Note: the PDK is modified. The flow below ran on ASAP7 with modified .lib files, in which the cells' delays, pin capacitances and power were randomly rescaled. The results are therefore not those of the original ASAP7. The other PDK files (.lef, .gds, wire RC) are unchanged.

--- src/rtl/sdram_command_fsm.sv ---
// SDRAM command sequencer behind the AHB interface: power-up init, periodic refresh,
// self-refresh, row open/close and single-beat column commands with read data capture.
module sdram_command_fsm #(
    parameter int unsigned T_INIT       = 100,
    parameter int unsigned T_RCD        = 2,
    parameter int unsigned T_RP         = 2,
    parameter int unsigned T_RFC        = 7,
    parameter int unsigned CAS_LAT      = 2,
    parameter int unsigned REF_INTERVAL = 780
) (
    input  logic        clk,
    input  logic        n_rst,
    input  logic        select,
    input  logic        r_enable,
    input  logic        w_enable,
    input  logic        burst,
    input  logic        bus,
    input  logic        mode,
    input  logic [1:0]  bank,
    input  logic [12:0] row_addr,
    input  logic [9:0]  col_addr,
    input  logic [31:0] b_wdata,
    input  logic [31:0] dq_in,
    output logic        idle,
    output logic        chip,
    output logic        refresh_com,
    output logic [31:0] b_rdata,
    output logic        cke,
    output logic        cs_n,
    output logic        ras_n,
    output logic        cas_n,
    output logic        we_n,
    output logic [1:0]  ba,
    output logic [12:0] addr,
    output logic [3:0]  dqm,
    output logic [31:0] dq_out,
    output logic        dq_oe
);

    localparam logic [3:0] CmdNop = 4'b0111;
    localparam logic [3:0] CmdAct = 4'b0011;
    localparam logic [3:0] CmdRd  = 4'b0101;
    localparam logic [3:0] CmdWr  = 4'b0100;
    localparam logic [3:0] CmdPre = 4'b0010;
    localparam logic [3:0] CmdRef = 4'b0001;
    localparam logic [3:0] CmdMrs = 4'b0000;

    localparam logic [12:0] PreAllAddr = 13'h0400;
    localparam logic [12:0] MrsAddr    = {6'b0, 3'(CAS_LAT), 4'b0000};

    typedef enum logic [3:0] {
        StInitWait, StInitRp, StInitRfc1, StInitRfc2, StIdle, StRefIssue,
        StRfcWait, StRcdWait, StRowOpen, StPreWait, StSelfRef, StSrExit
    } state_t;

    state_t               state_q;
    logic [3:0]           cmd_q;
    logic [15:0]          wait_q;
    logic [15:0]          ref_cnt_q;
    logic                 pend_q;
    logic [CAS_LAT-1:0]   rd_pipe_q;
    logic [1:0]           bank_q;
    logic [9:0]           col_q;
    logic                 wr_q;
    logic                 mode_q;

    logic                 counting;
    logic                 ref_wrap;
    logic                 pending_now;
    logic [9:0]           col_next;
    logic                 unused_burst;

    assign {cs_n, ras_n, cas_n, we_n} = cmd_q;
    assign unused_burst = burst;

    always_comb begin
        counting    = !(state_q inside {StInitWait, StInitRp, StInitRfc1, StInitRfc2, StSelfRef});
        ref_wrap    = counting && (ref_cnt_q == 16'(REF_INTERVAL - 1));
        pending_now = pend_q | ref_wrap;
        col_next    = mode_q ? col_q + 10'd1 : {col_q[9:2], col_q[1:0] + 2'd1};
    end

    always_ff @(posedge clk or negedge n_rst) begin
        if (!n_rst) begin
            state_q     <= StInitWait;
            cmd_q       <= 4'b1111;
            wait_q      <= '0;
            ref_cnt_q   <= '0;
            pend_q      <= 1'b0;
            rd_pipe_q   <= '0;
            bank_q      <= '0;
            col_q       <= '0;
            wr_q        <= 1'b0;
            mode_q      <= 1'b0;
            idle        <= 1'b0;
            chip        <= 1'b0;
            refresh_com <= 1'b0;
            b_rdata     <= '0;
            cke         <= 1'b0;
            ba          <= '0;
            addr        <= '0;
            dqm         <= 4'hF;
            dq_out      <= '0;
            dq_oe       <= 1'b0;
        end else begin
            cmd_q       <= CmdNop;
            chip        <= 1'b0;
            refresh_com <= 1'b0;
            dq_oe       <= 1'b0;
            dqm         <= 4'hF;
            wait_q      <= wait_q + 16'd1;
            rd_pipe_q   <= {rd_pipe_q[CAS_LAT-2:0], 1'b0};
            if (rd_pipe_q[CAS_LAT-1]) begin
                b_rdata <= dq_in;
            end
            if (counting) begin
                ref_cnt_q <= ref_wrap ? 16'd0 : ref_cnt_q + 16'd1;
                if (ref_wrap) begin
                    pend_q <= 1'b1;
                end
            end

            unique case (state_q)
                StInitWait: begin
                    cke <= 1'b1;
                    if (wait_q == 16'(T_INIT)) begin
                        cmd_q   <= CmdPre;
                        addr    <= PreAllAddr;
                        wait_q  <= '0;
                        state_q <= StInitRp;
                    end
                end
                StInitRp: begin
                    if (wait_q == 16'(T_RP - 1)) begin
                        cmd_q   <= CmdRef;
                        wait_q  <= '0;
                        state_q <= StInitRfc1;
                    end
                end
                StInitRfc1: begin
                    if (wait_q == 16'(T_RFC - 1)) begin
                        cmd_q   <= CmdRef;
                        wait_q  <= '0;
                        state_q <= StInitRfc2;
                    end
                end
                StInitRfc2: begin
                    if (wait_q == 16'(T_RFC - 1)) begin
                        cmd_q   <= CmdMrs;
                        addr    <= MrsAddr;
                        idle    <= 1'b1;
                        state_q <= StIdle;
                    end
                end
                StIdle: begin
                    // A wrap landing on this very cycle still outranks a new request
                    if (pending_now) begin
                        refresh_com <= 1'b1;
                        idle        <= 1'b0;
                        state_q     <= StRefIssue;
                    end else if (!select) begin
                        cmd_q   <= CmdRef;
                        cke     <= 1'b0;
                        idle    <= 1'b0;
                        state_q <= StSelfRef;
                    end else if (r_enable ^ w_enable) begin
                        cmd_q   <= CmdAct;
                        ba      <= bank;
                        addr    <= row_addr;
                        bank_q  <= bank;
                        col_q   <= col_addr;
                        wr_q    <= w_enable;
                        mode_q  <= mode;
                        idle    <= 1'b0;
                        wait_q  <= '0;
                        state_q <= StRcdWait;
                    end
                end
                StRefIssue: begin
                    cmd_q   <= CmdRef;
                    pend_q  <= 1'b0;
                    wait_q  <= '0;
                    state_q <= StRfcWait;
                end
                StRfcWait, StSrExit, StPreWait: begin
                    // Leave one cycle early so IDLE can issue exactly at the timing boundary
                    if (wait_q == 16'((state_q == StPreWait) ? T_RP - 2 : T_RFC - 2)) begin
                        idle    <= 1'b1;
                        state_q <= StIdle;
                    end
                end
                StRcdWait: begin
                    if (wait_q == 16'(T_RCD - 2)) begin
                        chip    <= 1'b1;
                        state_q <= StRowOpen;
                    end
                end
                StRowOpen: begin
                    if (bus) begin
                        cmd_q <= wr_q ? CmdWr : CmdRd;
                        ba    <= bank_q;
                        addr  <= {3'b000, col_q};
                        col_q <= col_next;
                        dqm   <= 4'h0;
                        if (wr_q) begin
                            dq_out <= b_wdata;
                            dq_oe  <= 1'b1;
                        end else begin
                            rd_pipe_q <= {rd_pipe_q[CAS_LAT-2:0], 1'b1};
                        end
                    end else if (!r_enable && !w_enable && rd_pipe_q == '0) begin
                        cmd_q   <= CmdPre;
                        addr    <= PreAllAddr;
                        wait_q  <= '0;
                        state_q <= StPreWait;
                    end
                end
                StSelfRef: begin
                    if (select) begin
                        cke       <= 1'b1;
                        ref_cnt_q <= '0;
                        wait_q    <= '0;
                        state_q   <= StSrExit;
                    end
                end
                default: state_q <= StInitWait;
            endcase
        end
    end

endmodule

--- config.mk ---
export PLATFORM = asap7
export DESIGN_NAME = sdram_command_fsm
export DESIGN_NICKNAME = d
export VERILOG_FILES = /design/src/rtl/sdram_command_fsm.sv
export SDC_FILE = /design/constraint.sdc
export NUM_CORES = 1
export LEC_CHECK = 0
export BUFFER_PORTS_ARGS = -buffer_cell BUFx4_ASAP7_75t_R
export CAP_MARGIN = 20
export CORE_ASPECT_RATIO = 1.75
export CORE_MARGIN = 1
export CORE_UTILIZATION = 45
export CORNER = TC
export CTS_CLUSTER_SIZE = 16
export DETAILED_ROUTE_END_ITERATION = 6
export GPL_ROUTABILITY_DRIVEN = 0
export PLACE_DENSITY = 0.7
export SYNTH_ARGS = -nofsm -noshare
export SYNTH_HDL_FRONTEND = slang
export SYNTH_SLANG_ARGS = --single-unit
export TC_NLDM_LIB_FILES = /design/modified/asap7sc7p5t_AO_RVT_TT_nldm_211120.lib /design/modified/asap7sc7p5t_INVBUF_RVT_TT_nldm_220122.lib /design/modified/asap7sc7p5t_OA_RVT_TT_nldm_211120.lib /design/modified/asap7sc7p5t_SIMPLE_RVT_TT_nldm_211120.lib /design/modified/asap7sc7p5t_SEQ_RVT_TT_nldm_220123.lib
export TNS_END_PERCENT = 20
--- constraint.sdc ---
# times in ps, capacitances in fF
create_clock -name clk -period 490 [get_ports clk]
set_input_delay 98 -clock clk [delete_from_list [all_inputs] [get_ports clk]]
set_output_delay 98 -clock clk [all_outputs]
set_load 2 [all_outputs]
--- asap7_excerpts/config.mk ---
# Excerpt of asap7/config.mk
# A value set with ?= is a default, which the design's own settings replace.
export DONT_USE_CELLS          = *x1p*_ASAP7* *xp*_ASAP7*
export DONT_USE_CELLS          += SDF* ICG*
export IO_PLACER_H             ?= M4
export IO_PLACER_V             ?= M5
export PLACE_DENSITY ?= 0.60
export MIN_ROUTING_LAYER       ?= M2
export MIN_CLK_ROUTING_LAYER   ?= M4
export MAX_ROUTING_LAYER       ?= M7
--- asap7_excerpts/tech.lef ---
# Excerpt of asap7/lef/asap7_tech_1x_201209.lef
LAYER M2
  TYPE ROUTING ;
  DIRECTION HORIZONTAL ;
  WIDTH 0.018 ;
  PITCH 0.045 0.036 ;
END M2
LAYER M3
  TYPE ROUTING ;
  DIRECTION VERTICAL ;
  PITCH 0.036 ;
  WIDTH 0.018 ;
END M3
LAYER M4
  TYPE ROUTING ;
  DIRECTION HORIZONTAL ;
  PITCH 0.048 ;
  WIDTH 0.024 ;
END M4
LAYER M5
  TYPE ROUTING ;
  DIRECTION VERTICAL ;
  PITCH 0.048 ;
  WIDTH 0.024 ;
END M5
LAYER M6
  TYPE ROUTING ;
  DIRECTION HORIZONTAL ;
  PITCH 0.064 ;
  WIDTH 0.032 ;
END M6
LAYER M7
  TYPE ROUTING ;
  DIRECTION VERTICAL ;
  PITCH 0.064 ;
  WIDTH 0.032 ;
  TYPE ROUTING ;
  DIRECTION VERTICAL ;
END M7
# Excerpt of asap7/lef/asap7sc7p5t_28_R_1x_220121a.lef
SITE asap7sc7p5t
  CLASS CORE ;
  SIZE 0.054 BY 0.270 ;
END asap7sc7p5t
--- asap7_excerpts/setRC.tcl ---
# Excerpt of asap7/setRC.tcl
# kohm/um and fF/um, for estimates until the routed wires are extracted.
set_layer_rc -layer M2 -resistance 4.62311E-02 -capacitance 1.84542E-01
set_layer_rc -layer M3 -resistance 3.63251E-02 -capacitance 1.53955E-01
set_layer_rc -layer M4 -resistance 2.03083E-02 -capacitance 1.89434E-01
set_layer_rc -layer M5 -resistance 1.93005E-02 -capacitance 1.71593E-01
set_layer_rc -layer M6 -resistance 1.18619E-02 -capacitance 1.76146E-01
set_layer_rc -layer M7 -resistance 1.25311E-02 -capacitance 1.47030E-01
set_wire_rc -signal -resistance 3.23151E-02 -capacitance 1.73323E-01
set_wire_rc -clock -resistance 5.13971E-02 -capacitance 1.44549E-01
--- asap7_excerpts/modified/cells.lib ---
/* Modified .lib (not the original ASAP7 values) */
/* Excerpt of the modified library that the flow read. Cells: for some kinds of gate, the type with
   the most instances after synthesis of run 1. Some cells of the worst setup path after layout of
   run 1 are included. Delay tables are given for some arcs of that path, cut to the rows and
   columns near its slews and loads. Where several tables fit an arc's edges, the slowest sets its
   delay; tables that set no delay on this path are left out. Further tables are examples, with
   their first few index points only. All files have the units and conditions of the first.
   Everything else is left out. */
/* /design/modified/asap7sc7p5t_AO_RVT_TT_nldm_211120.lib (modified) */
library (asap7sc7p5t_AO_RVT_TT_nldm_211120) {
  delay_model : table_lookup;
  capacitive_load_unit (1,ff);
  leakage_power_unit : "1pW";
  time_unit : "1ps";
  voltage_unit : "1V";
  nom_voltage : 0.7;
  lu_table_template (delay_template_7x7_x1) {
    variable_1 : input_net_transition;
    variable_2 : total_output_net_capacitance;
  }
  power_lut_template (power_template_7x7_x1) {
    variable_1 : input_transition_time;
    variable_2 : total_output_net_capacitance;
  }
  cell (AO21x1_ASAP7_75t_R) {
    area : 0.08748;
    leakage_power () {
      value : 120.12;
    }
    pin (Y) {
      direction : output;
      function : "(A1 * A2) + (B)";
      max_capacitance : 46.08;
      internal_power () {
        related_pin : "B";
        when : "(!A1 * !A2)";
        rise_power (power_template_7x7_x1) {
          index_1 ("5, 10, 20");
          index_2 ("0.72, 1.44, 2.88");
          values ( \
            "0.0879326, 0.0914596, 0.0943472", \
            "0.0843134, 0.0876412, 0.0906349", \
            "0.0807673, 0.0835719, 0.0873497" \
          );
        }
      }
    }
    pin (A1) {
      direction : input;
      capacitance : 0.483742;
    }
    pin (A2) {
      direction : input;
      capacitance : 0.495917;
    }
    pin (B) {
      direction : input;
      capacitance : 0.496541;
    }
  }
  cell (AOI21x1_ASAP7_75t_R) {
    area : 0.11664;
    pin (Y) {
      direction : output;
      function : "(!A1 * !B) + (!A2 * !B)";
      max_capacitance : 23.04;
      timing () {
        related_pin : "B";
        timing_sense : negative_unate;
        timing_type : combinational;
        when : "(A1 * !A2)";
        cell_fall (delay_template_7x7_x1) {
          index_1 ("5, 10, 20");
          index_2 ("0.72, 1.44");
          values ( \
            "7.07868, 9.09664", \
            "8.91424, 10.9256", \
            "11.5847, 14.2524" \
          );
        }
      }
    }
    pin (A1) {
      direction : input;
      capacitance : 0.967892;
    }
    pin (A2) {
      direction : input;
      capacitance : 0.838061;
    }
    pin (B) {
      direction : input;
      capacitance : 0.986902;
    }
  }
}
/* /design/modified/asap7sc7p5t_INVBUF_RVT_TT_nldm_220122.lib (modified) */
library (asap7sc7p5t_INVBUF_RVT_TT_nldm_211120) {
  lu_table_template (delay_template_7x7_x1) {
    variable_1 : input_net_transition;
    variable_2 : total_output_net_capacitance;
  }
  cell (BUFx2_ASAP7_75t_R) {
    area : 0.0729;
    leakage_power () {
      value : 87.3126;
    }
    pin (Y) {
      direction : output;
      function : "A";
      max_capacitance : 92.16;
      timing () {
        related_pin : "A";
        timing_sense : positive_unate;
        timing_type : combinational;
        cell_rise (delay_template_7x7_x1) {
          index_1 ("5, 10");
          index_2 ("1.44, 2.88, 5.76");
          values ( \
            "20.9097, 25.0035, 32.3806", \
            "23.1046, 27.1124, 34.6247" \
          );
        }
      }
    }
    pin (A) {
      direction : input;
      capacitance : 0.667849;
    }
  }
  cell (INVx1_ASAP7_75t_R) {
    area : 0.04374;
    leakage_power () {
      value : 35.2996;
    }
    pin (Y) {
      direction : output;
      function : "!A";
      max_capacitance : 46.08;
      timing () {
        related_pin : "A";
        timing_sense : negative_unate;
        timing_type : combinational;
        cell_rise (delay_template_7x7_x1) {
          index_1 ("5, 10");
          index_2 ("0.72, 1.44, 2.88");
          values ( \
            "5.66386, 8.06982, 12.7719", \
            "7.13348, 9.52504, 14.1966" \
          );
        }
      }
    }
    pin (A) {
      direction : input;
      capacitance : 0.750113;
    }
  }
}
/* /design/modified/asap7sc7p5t_OA_RVT_TT_nldm_211120.lib (modified) */
library (asap7sc7p5t_OA_RVT_TT_nldm_211120) {
  lu_table_template (delay_template_7x7_x1) {
    variable_1 : input_net_transition;
    variable_2 : total_output_net_capacitance;
  }
  cell (OA21x2_ASAP7_75t_R) {
    area : 0.10206;
    leakage_power () {
      value : 165.374;
    }
    pin (Y) {
      direction : output;
      function : "(A1 * B) + (A2 * B)";
      max_capacitance : 92.16;
    }
    pin (A1) {
      direction : input;
      capacitance : 0.610152;
    }
    pin (A2) {
      direction : input;
      capacitance : 0.64338;
    }
    pin (B) {
      direction : input;
      capacitance : 0.629919;
    }
  }
  cell (OA31x2_ASAP7_75t_R) {
    area : 0.2187;
    pin (Y) {
      direction : output;
      function : "(A1 * B1) + (A2 * B1) + (A3 * B1)";
      max_capacitance : 92.16;
      timing () {
        related_pin : "A3";
        timing_sense : positive_unate;
        timing_type : combinational;
        cell_rise (delay_template_7x7_x1) {
          index_1 ("20, 40, 80");
          index_2 ("1.44, 2.88");
          values ( \
            "27.6323, 31.2818", \
            "33.0535, 36.7373", \
            "40.804, 44.6262" \
          );
        }
      }
    }
    pin (A1) {
      direction : input;
      capacitance : 0.969932;
    }
    pin (A2) {
      direction : input;
      capacitance : 0.974949;
    }
    pin (A3) {
      direction : input;
      capacitance : 1.17;
    }
    pin (B1) {
      direction : input;
      capacitance : 0.55198;
    }
  }
}
/* /design/modified/asap7sc7p5t_SIMPLE_RVT_TT_nldm_211120.lib (modified) */
library (asap7sc7p5t_SIMPLE_RVT_TT_nldm_211120) {
  lu_table_template (delay_template_7x7_x1) {
    variable_1 : input_net_transition;
    variable_2 : total_output_net_capacitance;
  }
  power_lut_template (power_template_7x7_x1) {
    variable_1 : input_transition_time;
    variable_2 : total_output_net_capacitance;
  }
  cell (AND2x2_ASAP7_75t_R) {
    area : 0.08748;
    leakage_power () {
      value : 85.378;
    }
    pin (Y) {
      direction : output;
      function : "(A * B)";
      max_capacitance : 92.16;
      internal_power () {
        related_pin : "B";
        rise_power (power_template_7x7_x1) {
          index_1 ("5, 10, 20");
          index_2 ("1.44, 2.88, 5.76");
          values ( \
            "0.106809, 0.111645, 0.116596", \
            "0.104746, 0.109529, 0.114593", \
            "0.10103, 0.103806, 0.108223" \
          );
        }
      }
    }
    pin (A) {
      direction : input;
      capacitance : 0.560658;
    }
    pin (B) {
      direction : input;
      capacitance : 0.610534;
    }
  }
  cell (AND4x1_ASAP7_75t_R) {
    area : 0.10206;
    pin (Y) {
      direction : output;
      function : "(A * B * C * D)";
      max_capacitance : 46.08;
      timing () {
        related_pin : "A";
        timing_sense : positive_unate;
        timing_type : combinational;
        cell_rise (delay_template_7x7_x1) {
          index_1 ("10, 20");
          index_2 ("5.76, 11.52, 23.04");
          values ( \
            "50.4202, 73.3161, 118.426", \
            "53.0083, 75.9179, 121.008" \
          );
        }
      }
    }
    pin (A) {
      direction : input;
      capacitance : 0.689759;
    }
    pin (B) {
      direction : input;
      capacitance : 0.640924;
    }
    pin (C) {
      direction : input;
      capacitance : 0.637193;
    }
    pin (D) {
      direction : input;
      capacitance : 0.658624;
    }
  }
  cell (NAND2x1_ASAP7_75t_R) {
    area : 0.08748;
    leakage_power () {
      value : 97.622;
    }
    pin (Y) {
      direction : output;
      function : "(!A) + (!B)";
      max_capacitance : 46.08;
      timing () {
        related_pin : "B";
        timing_sense : negative_unate;
        timing_type : combinational;
        cell_rise (delay_template_7x7_x1) {
          index_1 ("20, 40");
          index_2 ("11.52, 23.04");
          values ( \
            "63.9372, 114.765", \
            "72.354, 123.505" \
          );
        }
      }
    }
    pin (A) {
      direction : input;
      capacitance : 0.92087;
    }
    pin (B) {
      direction : input;
      capacitance : 0.921008;
    }
  }
  cell (NOR2x1_ASAP7_75t_R) {
    area : 0.08748;
    leakage_power () {
      value : 50.0583;
    }
    pin (Y) {
      direction : output;
      function : "(!A * !B)";
      max_capacitance : 46.08;
      timing () {
        related_pin : "A";
        timing_sense : negative_unate;
        timing_type : combinational;
        cell_rise (delay_template_7x7_x1) {
          index_1 ("5, 10, 20");
          index_2 ("0.72, 1.44, 2.88");
          values ( \
            "8.73638, 11.3774, 16.5801", \
            "10.1517, 12.8136, 18.0434", \
            "12.3989, 15.3609, 20.6188" \
          );
        }
      }
    }
    pin (A) {
      direction : input;
      capacitance : 0.941278;
    }
    pin (B) {
      direction : input;
      capacitance : 0.956149;
    }
  }
  cell (OR3x1_ASAP7_75t_R) {
    area : 0.08748;
    leakage_power () {
      value : 77.0535;
    }
    pin (Y) {
      direction : output;
      function : "(A) + (B) + (C)";
      max_capacitance : 46.08;
      timing () {
        related_pin : "A";
        timing_sense : positive_unate;
        timing_type : combinational;
        cell_rise (delay_template_7x7_x1) {
          index_1 ("5, 10");
          index_2 ("0.72, 1.44");
          values ( \
            "13.9699, 17.1832", \
            "15.7294, 18.9366" \
          );
        }
      }
    }
    pin (A) {
      direction : input;
      capacitance : 0.768962;
    }
    pin (B) {
      direction : input;
      capacitance : 0.718981;
    }
    pin (C) {
      direction : input;
      capacitance : 0.719352;
    }
  }
  cell (TIEHIx1_ASAP7_75t_R) {
    area : 0.04374;
    leakage_power () {
      value : 0.464721;
    }
    pin (H) {
      direction : output;
      function : "1";
    }
  }
  cell (XOR2x2_ASAP7_75t_R) {
    area : 0.16038;
    leakage_power () {
      value : 117.255;
    }
    pin (Y) {
      direction : output;
      function : "(A * !B) + (!A * B)";
      max_capacitance : 92.16;
      timing () {
        related_pin : "A";
        timing_sense : positive_unate;
        timing_type : combinational;
        when : "!B";
        cell_rise (delay_template_7x7_x1) {
          index_1 ("5, 10");
          index_2 ("1.44, 2.88, 5.76");
          values ( \
            "27.5488, 32.221, 40.2283", \
            "28.9915, 33.6604, 41.6676" \
          );
        }
      }
    }
    pin (A) {
      direction : input;
      capacitance : 0.865587;
    }
    pin (B) {
      direction : input;
      capacitance : 0.913709;
    }
  }
}
/* /design/modified/asap7sc7p5t_SEQ_RVT_TT_nldm_220123.lib (modified) */
library (asap7sc7p5t_SEQ_RVT_TT_nldm_220123) {
  lu_table_template (delay_template_7x7) {
    variable_1 : input_net_transition;
    variable_2 : total_output_net_capacitance;
  }
  power_lut_template (passive_power_template_7x1) {
    variable_1 : input_transition_time;
  }
  cell (DFFASRHQNx1_ASAP7_75t_R) {
    area : 0.37908;
    leakage_power () {
      value : 184.675;
    }
    pin (QN) {
      direction : output;
      function : "IQN";
      max_capacitance : 46.08;
      timing () {
        related_pin : "CLK";
        timing_sense : non_unate;
        timing_type : rising_edge;
        cell_fall (delay_template_7x7) {
          index_1 ("10, 20");
          index_2 ("5.76, 11.52");
          values ( \
            "78.2558, 98.7943", \
            "81.4508, 101.991" \
          );
        }
      }
    }
    pin (CLK) {
      direction : input;
      capacitance : 0.444383;
      internal_power () {
        when : "(!D * !RESETN * !SETN * !QN)";
        rise_power (passive_power_template_7x1) {
          index_1 ("5, 10, 20");
          values ( \
            "0.210941, 0.208645, 0.20479" \
          );
        }
      }
    }
    pin (D) {
      direction : input;
      capacitance : 0.539212;
    }
    pin (RESETN) {
      direction : input;
      capacitance : 0.710198;
    }
    pin (SETN) {
      direction : input;
      capacitance : 1.03627;
    }
    ff (IQN,IQNN) {
      clear : "!SETN";
      clocked_on : "CLK";
      next_state : "!D";
      preset : "!RESETN";
    }
  }
}
Results with the modified .lib:
The excerpt's cells in the synthesized netlist of run 1
Cells by type
  DFFASRHQNx1: count 142, area 53.829 µm²
  INVx1: count 123, area 5.380 µm²
  AO21x1: count 89, area 7.786 µm²
  AND2x2: count 83, area 7.261 µm²
  NAND2x1: count 53, area 4.636 µm²
  BUFx2: count 36, area 2.624 µm²
  OR3x1: count 35, area 3.062 µm²
  OA21x2: count 25, area 2.552 µm²
  NOR2x1: count 14, area 1.225 µm²
  AND4x1: count 11, area 1.123 µm²
  AOI21x1: count 10, area 1.166 µm²
  XOR2x2: count 6, area 0.962 µm²
  OA31x2: count 1, area 0.219 µm²
  TIEHIx1: count 1, area 0.044 µm²
  other types (17): count 118, area 12.480 µm²
  all cells: count 747, area 104.349 µm²

Worst setup path after layout of run 1, arc by arc
Loads are pin plus wire capacitance. Wire resistance can move a delay away from a plain table lookup.
Start of the path
  path type: flip-flop to flip-flop
  launch clock arrival: 115.5 ps
Arcs
  DFFASRHQNx1: pins CLK->QN, edges rise->fall, wire delay to the input 0.0 ps, input slew 18.6 ps, fanout 10, load 8.23 fF, cell delay 89.3 ps, output arrival 204.8 ps
  NAND2x1: pins A->Y, edges fall->rise, wire delay to the input 1.0 ps, input slew 72.0 ps, fanout 6, load 5.97 fF, cell delay 62.7 ps, output arrival 268.5 ps
  OA31x2: pins A3->Y, edges rise->rise, wire delay to the input 0.6 ps, input slew 78.2 ps, fanout 2, load 1.70 fF, cell delay 41.1 ps, output arrival 310.3 ps
  AND4x1: pins A->Y, edges rise->rise, wire delay to the input 0.1 ps, input slew 15.7 ps, fanout 8, load 8.38 fF, cell delay 61.1 ps, output arrival 371.4 ps
  OA21x2: pins A1->Y, edges rise->rise, wire delay to the input 2.0 ps, input slew 83.4 ps, fanout 2, load 2.08 fF, cell delay 38.7 ps, output arrival 412.1 ps
  AOI21x1: pins B->Y, edges rise->fall, wire delay to the input 0.2 ps, input slew 16.5 ps, fanout 1, load 1.11 fF, cell delay 11.9 ps, output arrival 424.3 ps
  NAND2x1: pins B->Y, edges fall->rise, wire delay to the input 0.1 ps, input slew 25.8 ps, fanout 16, load 13.78 fF, cell delay 73.5 ps, output arrival 497.8 ps
  AND3x1: pins A->Y, edges rise->rise, wire delay to the input 5.4 ps, input slew 152.8 ps, fanout 1, load 0.69 fF, cell delay 45.4 ps, output arrival 548.6 ps
End of the path
  data arrival time: 548.7 ps
  data required time: 584.8 ps
  slack: 36.2 ps

Results with the modified .lib:
==> results.ini, run 1 <==
[status]
status=completed

[routing]
num_vias=7814
wl_per_cell_um=1.918
routed_wl_um=2365
via_per_inst=6.337
first_pass_iters=3
route.detailed.drc=0
drtIter0Drc=167
ant_nets=0

[floorplanning]
die_h_um=22.14
num_io_pins=189
rows=74
die_area_um2=299.2
core_area_um2=228.7
die_w_um=13.51
start_util_pct=45.62

[sta]
relSlewSlack_pct=35.90
fmax_mhz=2203
finalCritPeriodShare_pct=92.62
whs_ps=13.21
drv_slew=0
post-route-min-period_ps=453.8
fin_setup_tns_ps=0
final-hold-violation-count=0
worst_pin_slew_ps=205.1
finClkSkew_ps=7.366
rsz0062_at_grt=no
setup-violations-final=0

[cts]
clk_pin_slew_ps=19
tritoncts=done
clk_root_buffer_cell=BUFx4
cts_setup_buffers=0
cts_buffers=17
cts_buffer_depth=2
cts_hold_buffers=0
clock_sinks=142
cts_resized=0
clkLatencyLatePin_ps=116
htreeDepth=4

[setup_path]
cp-endpoint=wait_q[10]
path_class=flip-flop to flip-flop
r2r_slack_ps=36
rr_startpoint=state_q[2]
cp_data_arrival_time_ps=549
crit_path_max_fanout=16
worstPathRequired_ps=585
start_kind=flip-flop
crit_chain=NAND2x1 -> OA31x2 -> AND4x1 -> OA21x2 -> AOI21x1 -> NAND2x1 -> AND3x1
startpoint=state_q[2]
crit_slowest_cell=DFFASRHQNx1
worstRegToRegCells=7
crit_top_cell=NAND2x1
cpPeakStageDelay_ps=89
critPathCaptureType=flip-flop
worstReg2RegEnd=wait_q[10]

[yosys]
synth_comb_area_leader=simple AND/OR/NAND/NOR gates
synth.distinct_cells=31
yosys.area_share.simple_pct=23.01
synthTopCellsByArea=DFFASRHQNx1, AO21x1, AND2x2
synthAdderAreaFrac_pct=0
synth_xor_area_share_pct=0.9222
synth.top_cell.area_share_pct=51.59
syn_area_per_cell_um2=0.1397
syn-cell-area_um2=104.3
synth-compound-area-share_pct=16.64
synthCells=747
synth.most_common_cell=DFFASRHQNx1
synth_common_cells=DFFASRHQNx1, INVx1, AO21x1
synth-main-ff-cell=DFFASRHQNx1
synth_seq_cells=142
yosys_warnings=1
synth_top_cell_by_area=DFFASRHQNx1
async_reset_ff_share_pct=100.0
ys_seq_area_share_pct=51.59

[pwr]
power_density_nw_per_um2=11680
leakagePower_nw=73.81
p_total_mw=1.614
ir_drop_uv=3757

[global_routing]
grtUsageTotal_pct=9.806
grt-ovfl-total=0
grt_max_degree=51
grt_pass1_wl_um=3698
grt_pass1_vias=7309

[layout]
antenna_cells=0
stdcell_area_um2=138.2
area_delta_synth_final_pct=32.46
n_fill_cell=1335
drive_above_1_share_pct=34.65
finalNetCount=1169

[place]
dp_hpwl_um=1791
io_buffers=187
placed_cell_area_um2=132.6

[flow_run]
drv_cap=0

[worst_hold_path]
hold_path_class=primary input to asynchronous set/reset pin

[through the flow]
stage                     instances  setup WS (ps)  util, %
after global routing           1233          19.06    60.43
after CTS                      1233          36.25    60.43
final                          1233          36.16    60.43
after global placement         1201          43.57    57.99
after floorplan                 888          68.43        -
after detailed placement       1201          40.36    57.99
[critical path: cells and delay by family (launching register included)]
kind | cells | cell delay [ps]
compound gates | 3 | 92
flops | 1 | 89
simple gates | 4 | 243
[power by group]
part / internal, mW / switching, mW / leakage [nW] / total (mW)
combinational: 0.390 / 0.426 / 53.8 / 0.817
clock: 0.172 / 0.136 / 5.19 / 0.308
sequential: 0.392 / 0.0975 / 14.8 / 0.490
total: 0.955 / 0.659 / 73.8 / 1.61
[cell usage in the layout, fill, tap and decap left out, drive strengths merged]
| cell type | netlist | layout |
|---|---|---|
| OA22 | 1 | 1 |
| NAND2 | 53 | 53 |
| XOR2 | 6 | 6 |
| BUF | 37 | 232 |
| OR3 | 35 | 35 |
| OR2 | 16 | 16 |
| TIEHI | 1 | 142 |
| OA211 | 8 | 8 |
| AND4 | 11 | 11 |
| AO31 | 1 | 1 |
| AOI22 | 4 | 4 |
| AO22 | 1 | 1 |
| OR5 | 2 | 2 |
| AND5 | 5 | 5 |
| AOI21 | 10 | 10 |
| AND3 | 35 | 35 |
| OA31 | 1 | 1 |
| OR4 | 11 | 11 |
| OAI21 | 8 | 8 |
| AO32 | 18 | 18 |
| NOR2 | 14 | 14 |
| TIELO | 1 | 1 |
| AND2 | 84 | 84 |
| AO221 | 4 | 4 |
| OA21 | 25 | 25 |
| AO21 | 89 | 89 |
| DFFASRHQN | 142 | 142 |
| NOR3 | 1 | 1 |
| INV | 123 | 125 |
[flip-flops by register name, summed over array words and instances (netlist names), 2 cells and up]
signal / flops
b_rdata: 32
wait_q: 16
addr: 13
ba: 2
state_q: 4
rd_pipe_q: 2
dq_out: 32
ref_cnt_q: 16
cmd_q: 4
bank_q: 2
col_q: 10
[final cells by class]
type	instances	area (um2)	share of cell area, %
tie	143	6.255	4.525
timing repair buffer	202	20.51	14.84
multi-input combinational	443	42.34	30.63
tap	148	4.316	3.122
clock inverter	2	0.1604	0.1160
sequential	142	53.83	38.95
clock buffer	30	5.424	3.924
inverter	123	5.380	3.892
[cell families (layout without fill, tap and decap cells)]
kind of cell | after synthesis | after routing
compound gates | 170 | 170
xor+xnor | 6 | 6
buf+inv | 160 | 357
flops | 142 | 142
other cells | 2 | 143
simple gates | 267 | 267
[how the worst min path moves through the flow]
stage	start	end	slack (ps)	cells past startpoint
2_1_floorplan	rd_pipe_q[0]	rd_pipe_q[1]	46	1
5_1_grt	dq_in[7]	b_rdata[7]	7	2
3_3_place_gp	rd_pipe_q[0]	rd_pipe_q[1]	47	1
6_report	n_rst	dq_out[18]	13	1
3_5_place_dp	rd_pipe_q[0]	rd_pipe_q[1]	47	1
4_1_cts	n_rst	dq_out[21]	10	1
[metal layers]
layer  up-vias  wire [um]  track usage, %
M1        2963          -               -
M7           -          0               0
M2        4322        800           20.34
M6           0          0               0
M5           0        105           3.355
M4          99        225           3.550
M3         430       1233           20.79
(Power assumes the default switching activity.)
==> run 2, diff against run 1 <==
--- a/config.mk
+++ b/config.mk
@@ -5,6 +5,7 @@
 export SDC_FILE = /design/constraint.sdc
 export NUM_CORES = 1
 export LEC_CHECK = 0
+export ABC_AREA = 1
 export BUFFER_PORTS_ARGS = -buffer_cell BUFx4_ASAP7_75t_R
 export CAP_MARGIN = 20
 export CORE_ASPECT_RATIO = 1.75
@@ -14,7 +15,7 @@
 export CTS_CLUSTER_SIZE = 16
 export DETAILED_ROUTE_END_ITERATION = 6
 export GPL_ROUTABILITY_DRIVEN = 0
-export PLACE_DENSITY = 0.7
+export PLACE_DENSITY = 0.69
 export SYNTH_ARGS = -nofsm -noshare
 export SYNTH_HDL_FRONTEND = slang
 export SYNTH_SLANG_ARGS = --single-unit
Results with the modified .lib:
==> run 2 against run 1 <==
- combinational power is 95% lower
- largest cell class is now multi-input gates
- flip-flop and latch count stayed put
- global-route usage is 0.67 points lower
- worst setup slack better by 25 ps
- wire length is 3.1% higher
- power is 62% lower
==> results.ini, run 2 <==
[place]
dp_hpwl_um=1935  ; +8.1%
dp_slack_ps=66.55  ; +26.19 ps
placed_cell_area_um2=146.6  ; +10%
io_buffers=187  ; unchanged
post-place-cells=1346  ; +12%

[cts]
tritoncts=done
clkLatencyLatePin_ps=109  ; -7 ps
cts_resized=0  ; unchanged
clk_pin_slew_ps=16  ; -2 ps
cts_setup_buffers=0  ; unchanged
cts_buffers=17  ; unchanged
htreeDepth=4  ; unchanged
clk_root_buffer_cell=BUFx8
clock_sinks=142  ; unchanged
cts_buffer_depth=2  ; unchanged
cts_hold_buffers=0  ; unchanged

[routing]
drt-m2-wl_um=848  ; +6.0%
wl_m3_um=1272  ; +3.2%
wl_per_cell_um=1.770  ; -7.7%
route.detailed.drc=0  ; unchanged
via_per_inst=5.914  ; -6.7%
wl_m4_um=183  ; -19%
routed_wl_um=2439  ; +3.1%
num_vias=8149  ; +4.3%
first_pass_iters=4  ; +1
ant_nets=0  ; unchanged
drtIter0Drc=161  ; -3.6%

[yosys]
ys_seq_area_share_pct=45.33  ; -6.3 points
synthAdderAreaFrac_pct=0  ; unchanged
synth_top_cell_by_area=DFFASRHQNx1
yosys_warnings=1  ; unchanged
synth.most_common_cell=NOR2x1
synth_common_cells=NOR2x1, INVx1, DFFASRHQNx1
synth_seq_cells=142  ; unchanged
synth.top_cell.area_share_pct=45.33  ; -6.3 points
syn-cell-area_um2=118.8  ; +14%
syn_area_per_cell_um2=0.1348  ; -3.5%
async_reset_ff_share_pct=100.0  ; unchanged
synthTopCellsByArea=DFFASRHQNx1, NOR2x1, AO21x1
synthCells=881  ; +18%
synth-main-ff-cell=DFFASRHQNx1
yosys.area_share.simple_pct=28.85  ; +5.8 points
synth-compound-area-share_pct=14.88  ; -1.8 points
synth.distinct_cells=34  ; +9.7%
synth_xor_area_share_pct=2.026  ; +1.1 points
synth_comb_area_leader=simple AND/OR/NAND/NOR gates

[layout]
n_fill_cell=1443  ; +8.1%
layout_commonest_cell=BUFx4
fin_util_pct=59.10  ; -1.3 points
stdcell_area_um2=153.8  ; +11%
layout.cells.non_filler=1378  ; +12%
area_delta_synth_final_pct=29.55
top_regs=b_rdata x32, dq_out x32
finalNetCount=1304  ; +12%
final_cell_mix=BUFx4, NOR2x1, INVx1, DFFASRHQNx1, TIEHIx1
drive_above_1_share_pct=25.49  ; -9.2 points
antenna_cells=0  ; unchanged

[sta]
finalCritPeriodShare_pct=87.46  ; -5.2 points
fin_setup_tns_ps=0  ; unchanged
relSlewSlack_pct=18.35  ; -18 points
final-hold-violation-count=0  ; unchanged
finClkSkew_ps=9.756  ; +2.391 ps
drv_slew=0  ; unchanged
fmax_mhz=2334  ; +5.9%
whs_ps=5.018  ; -8.194 ps
worst_pin_slew_ps=261.3  ; +56.14 ps
fin_ws_ps=61.46  ; +25.30 ps
post-route-min-period_ps=428.5  ; -25.30 ps
rsz0062_at_grt=no
setup-violations-final=0  ; unchanged

[pwr]
leakagePower_nw=97.66  ; +32%
power_density_nw_per_um2=4004  ; -66%
ir_drop_uv=1885  ; -50%
p_total_uw=616.0  ; -62%

[setup_path]
crit_path_max_fanout=15  ; -1
critPathCaptureType=flip-flop
start_kind=flip-flop
cp_data_arrival_time_ps=514  ; -35 ps
worstPathRequired_ps=575  ; -10 ps
path_class=flip-flop to flip-flop
rr_startpoint=state_q[0]
worstReg2RegEnd=addr[10]
r2r_slack_ps=61  ; +25 ps
worstRegToRegCells=13  ; +6

[floorplanning]
die_w_um=14.28  ; +5.7%
die_h_um=23.49  ; +6.1%
core_area_um2=260.3  ; +14%
rows=79  ; +6.8%
start_util_pct=45.62  ; about the same
num_io_pins=189  ; unchanged
die_area_um2=335.4  ; +12%

[status]
status=completed

[flow_run]
drv_cap=0  ; unchanged

[global_routing]
grt_max_degree=69  ; +35%
grt_pass1_vias=7736  ; +5.8%
grt-ovfl-total=0  ; unchanged
grt_pass1_wl_um=3913  ; +5.8%
grtUsageTotal_pct=9.141  ; -0.67 points

[worst_hold_path]
hold_path_class=primary input to asynchronous set/reset pin

-- run 2: logic make-up (layout without fill, tap and decap cells) --
family	count (synthesis)	after routing
compound gates	174	174
xor+xnor	15	15
buf+inv	199	397
flops	142	142
other cells	2	143
simple gates	349	349
-- run 2: worst max path at each step --
stage	from	endpoint	slack, ps	depth (start not counted)
after global placement	state_q[0]	addr[10]	69	13
after global routing	state_q[0]	addr[10]	41	13
after floorplan	state_q[3]	ba[0]	157	12
after detailed placement	state_q[0]	addr[10]	67	13
after CTS	state_q[0]	addr[10]	60	13
final	state_q[0]	addr[10]	61	13
-- run 2: layout make-up --
cell class / instances / area [um2] / area share (%)
multi-input combinational: 538 / 54.34 / 35.32
timing repair buffer: 197 / 20.03 / 13.02
tie: 143 / 6.255 / 4.066
sequential: 142 / 53.83 / 34.99
clock buffer: 29 / 7.071 / 4.596
clock inverter: 3 / 0.2187 / 0.1422
tap: 158 / 4.607 / 2.995
inverter: 168 / 7.494 / 4.871
-- run 2: power by group --
part	total (mW)	internal [mW]	switching, mW
sequential	0.184	0.182	0.00214
clock	0.388	0.229	0.159
combinational	0.0441	0.0198	0.0243
-- run 2: critical path, cell delays in order (launching register included) --
cell,delay (ps)
DFFASRHQNx1,80
INVx2,28
NOR2x2,29
INVx2,19
NOR2x2,25
INVx2,35
NAND2x1,18
NOR2x1,14
INVx1,9
NOR2x1,15
NOR3x2,38
NAND2x2,56
NOR2x1,24
NOR2x1,11
-- run 2: routing by layer --
metal  GRT usage (%)  share of wire [%]  vias up
M1                 -                  -     3227
M2             18.65                 35     4450
M3             19.27                 52      374
M4             2.619                7.5       98
M5             4.230                5.5        0
M6                 0                  0        0
M7                 0                  0        -
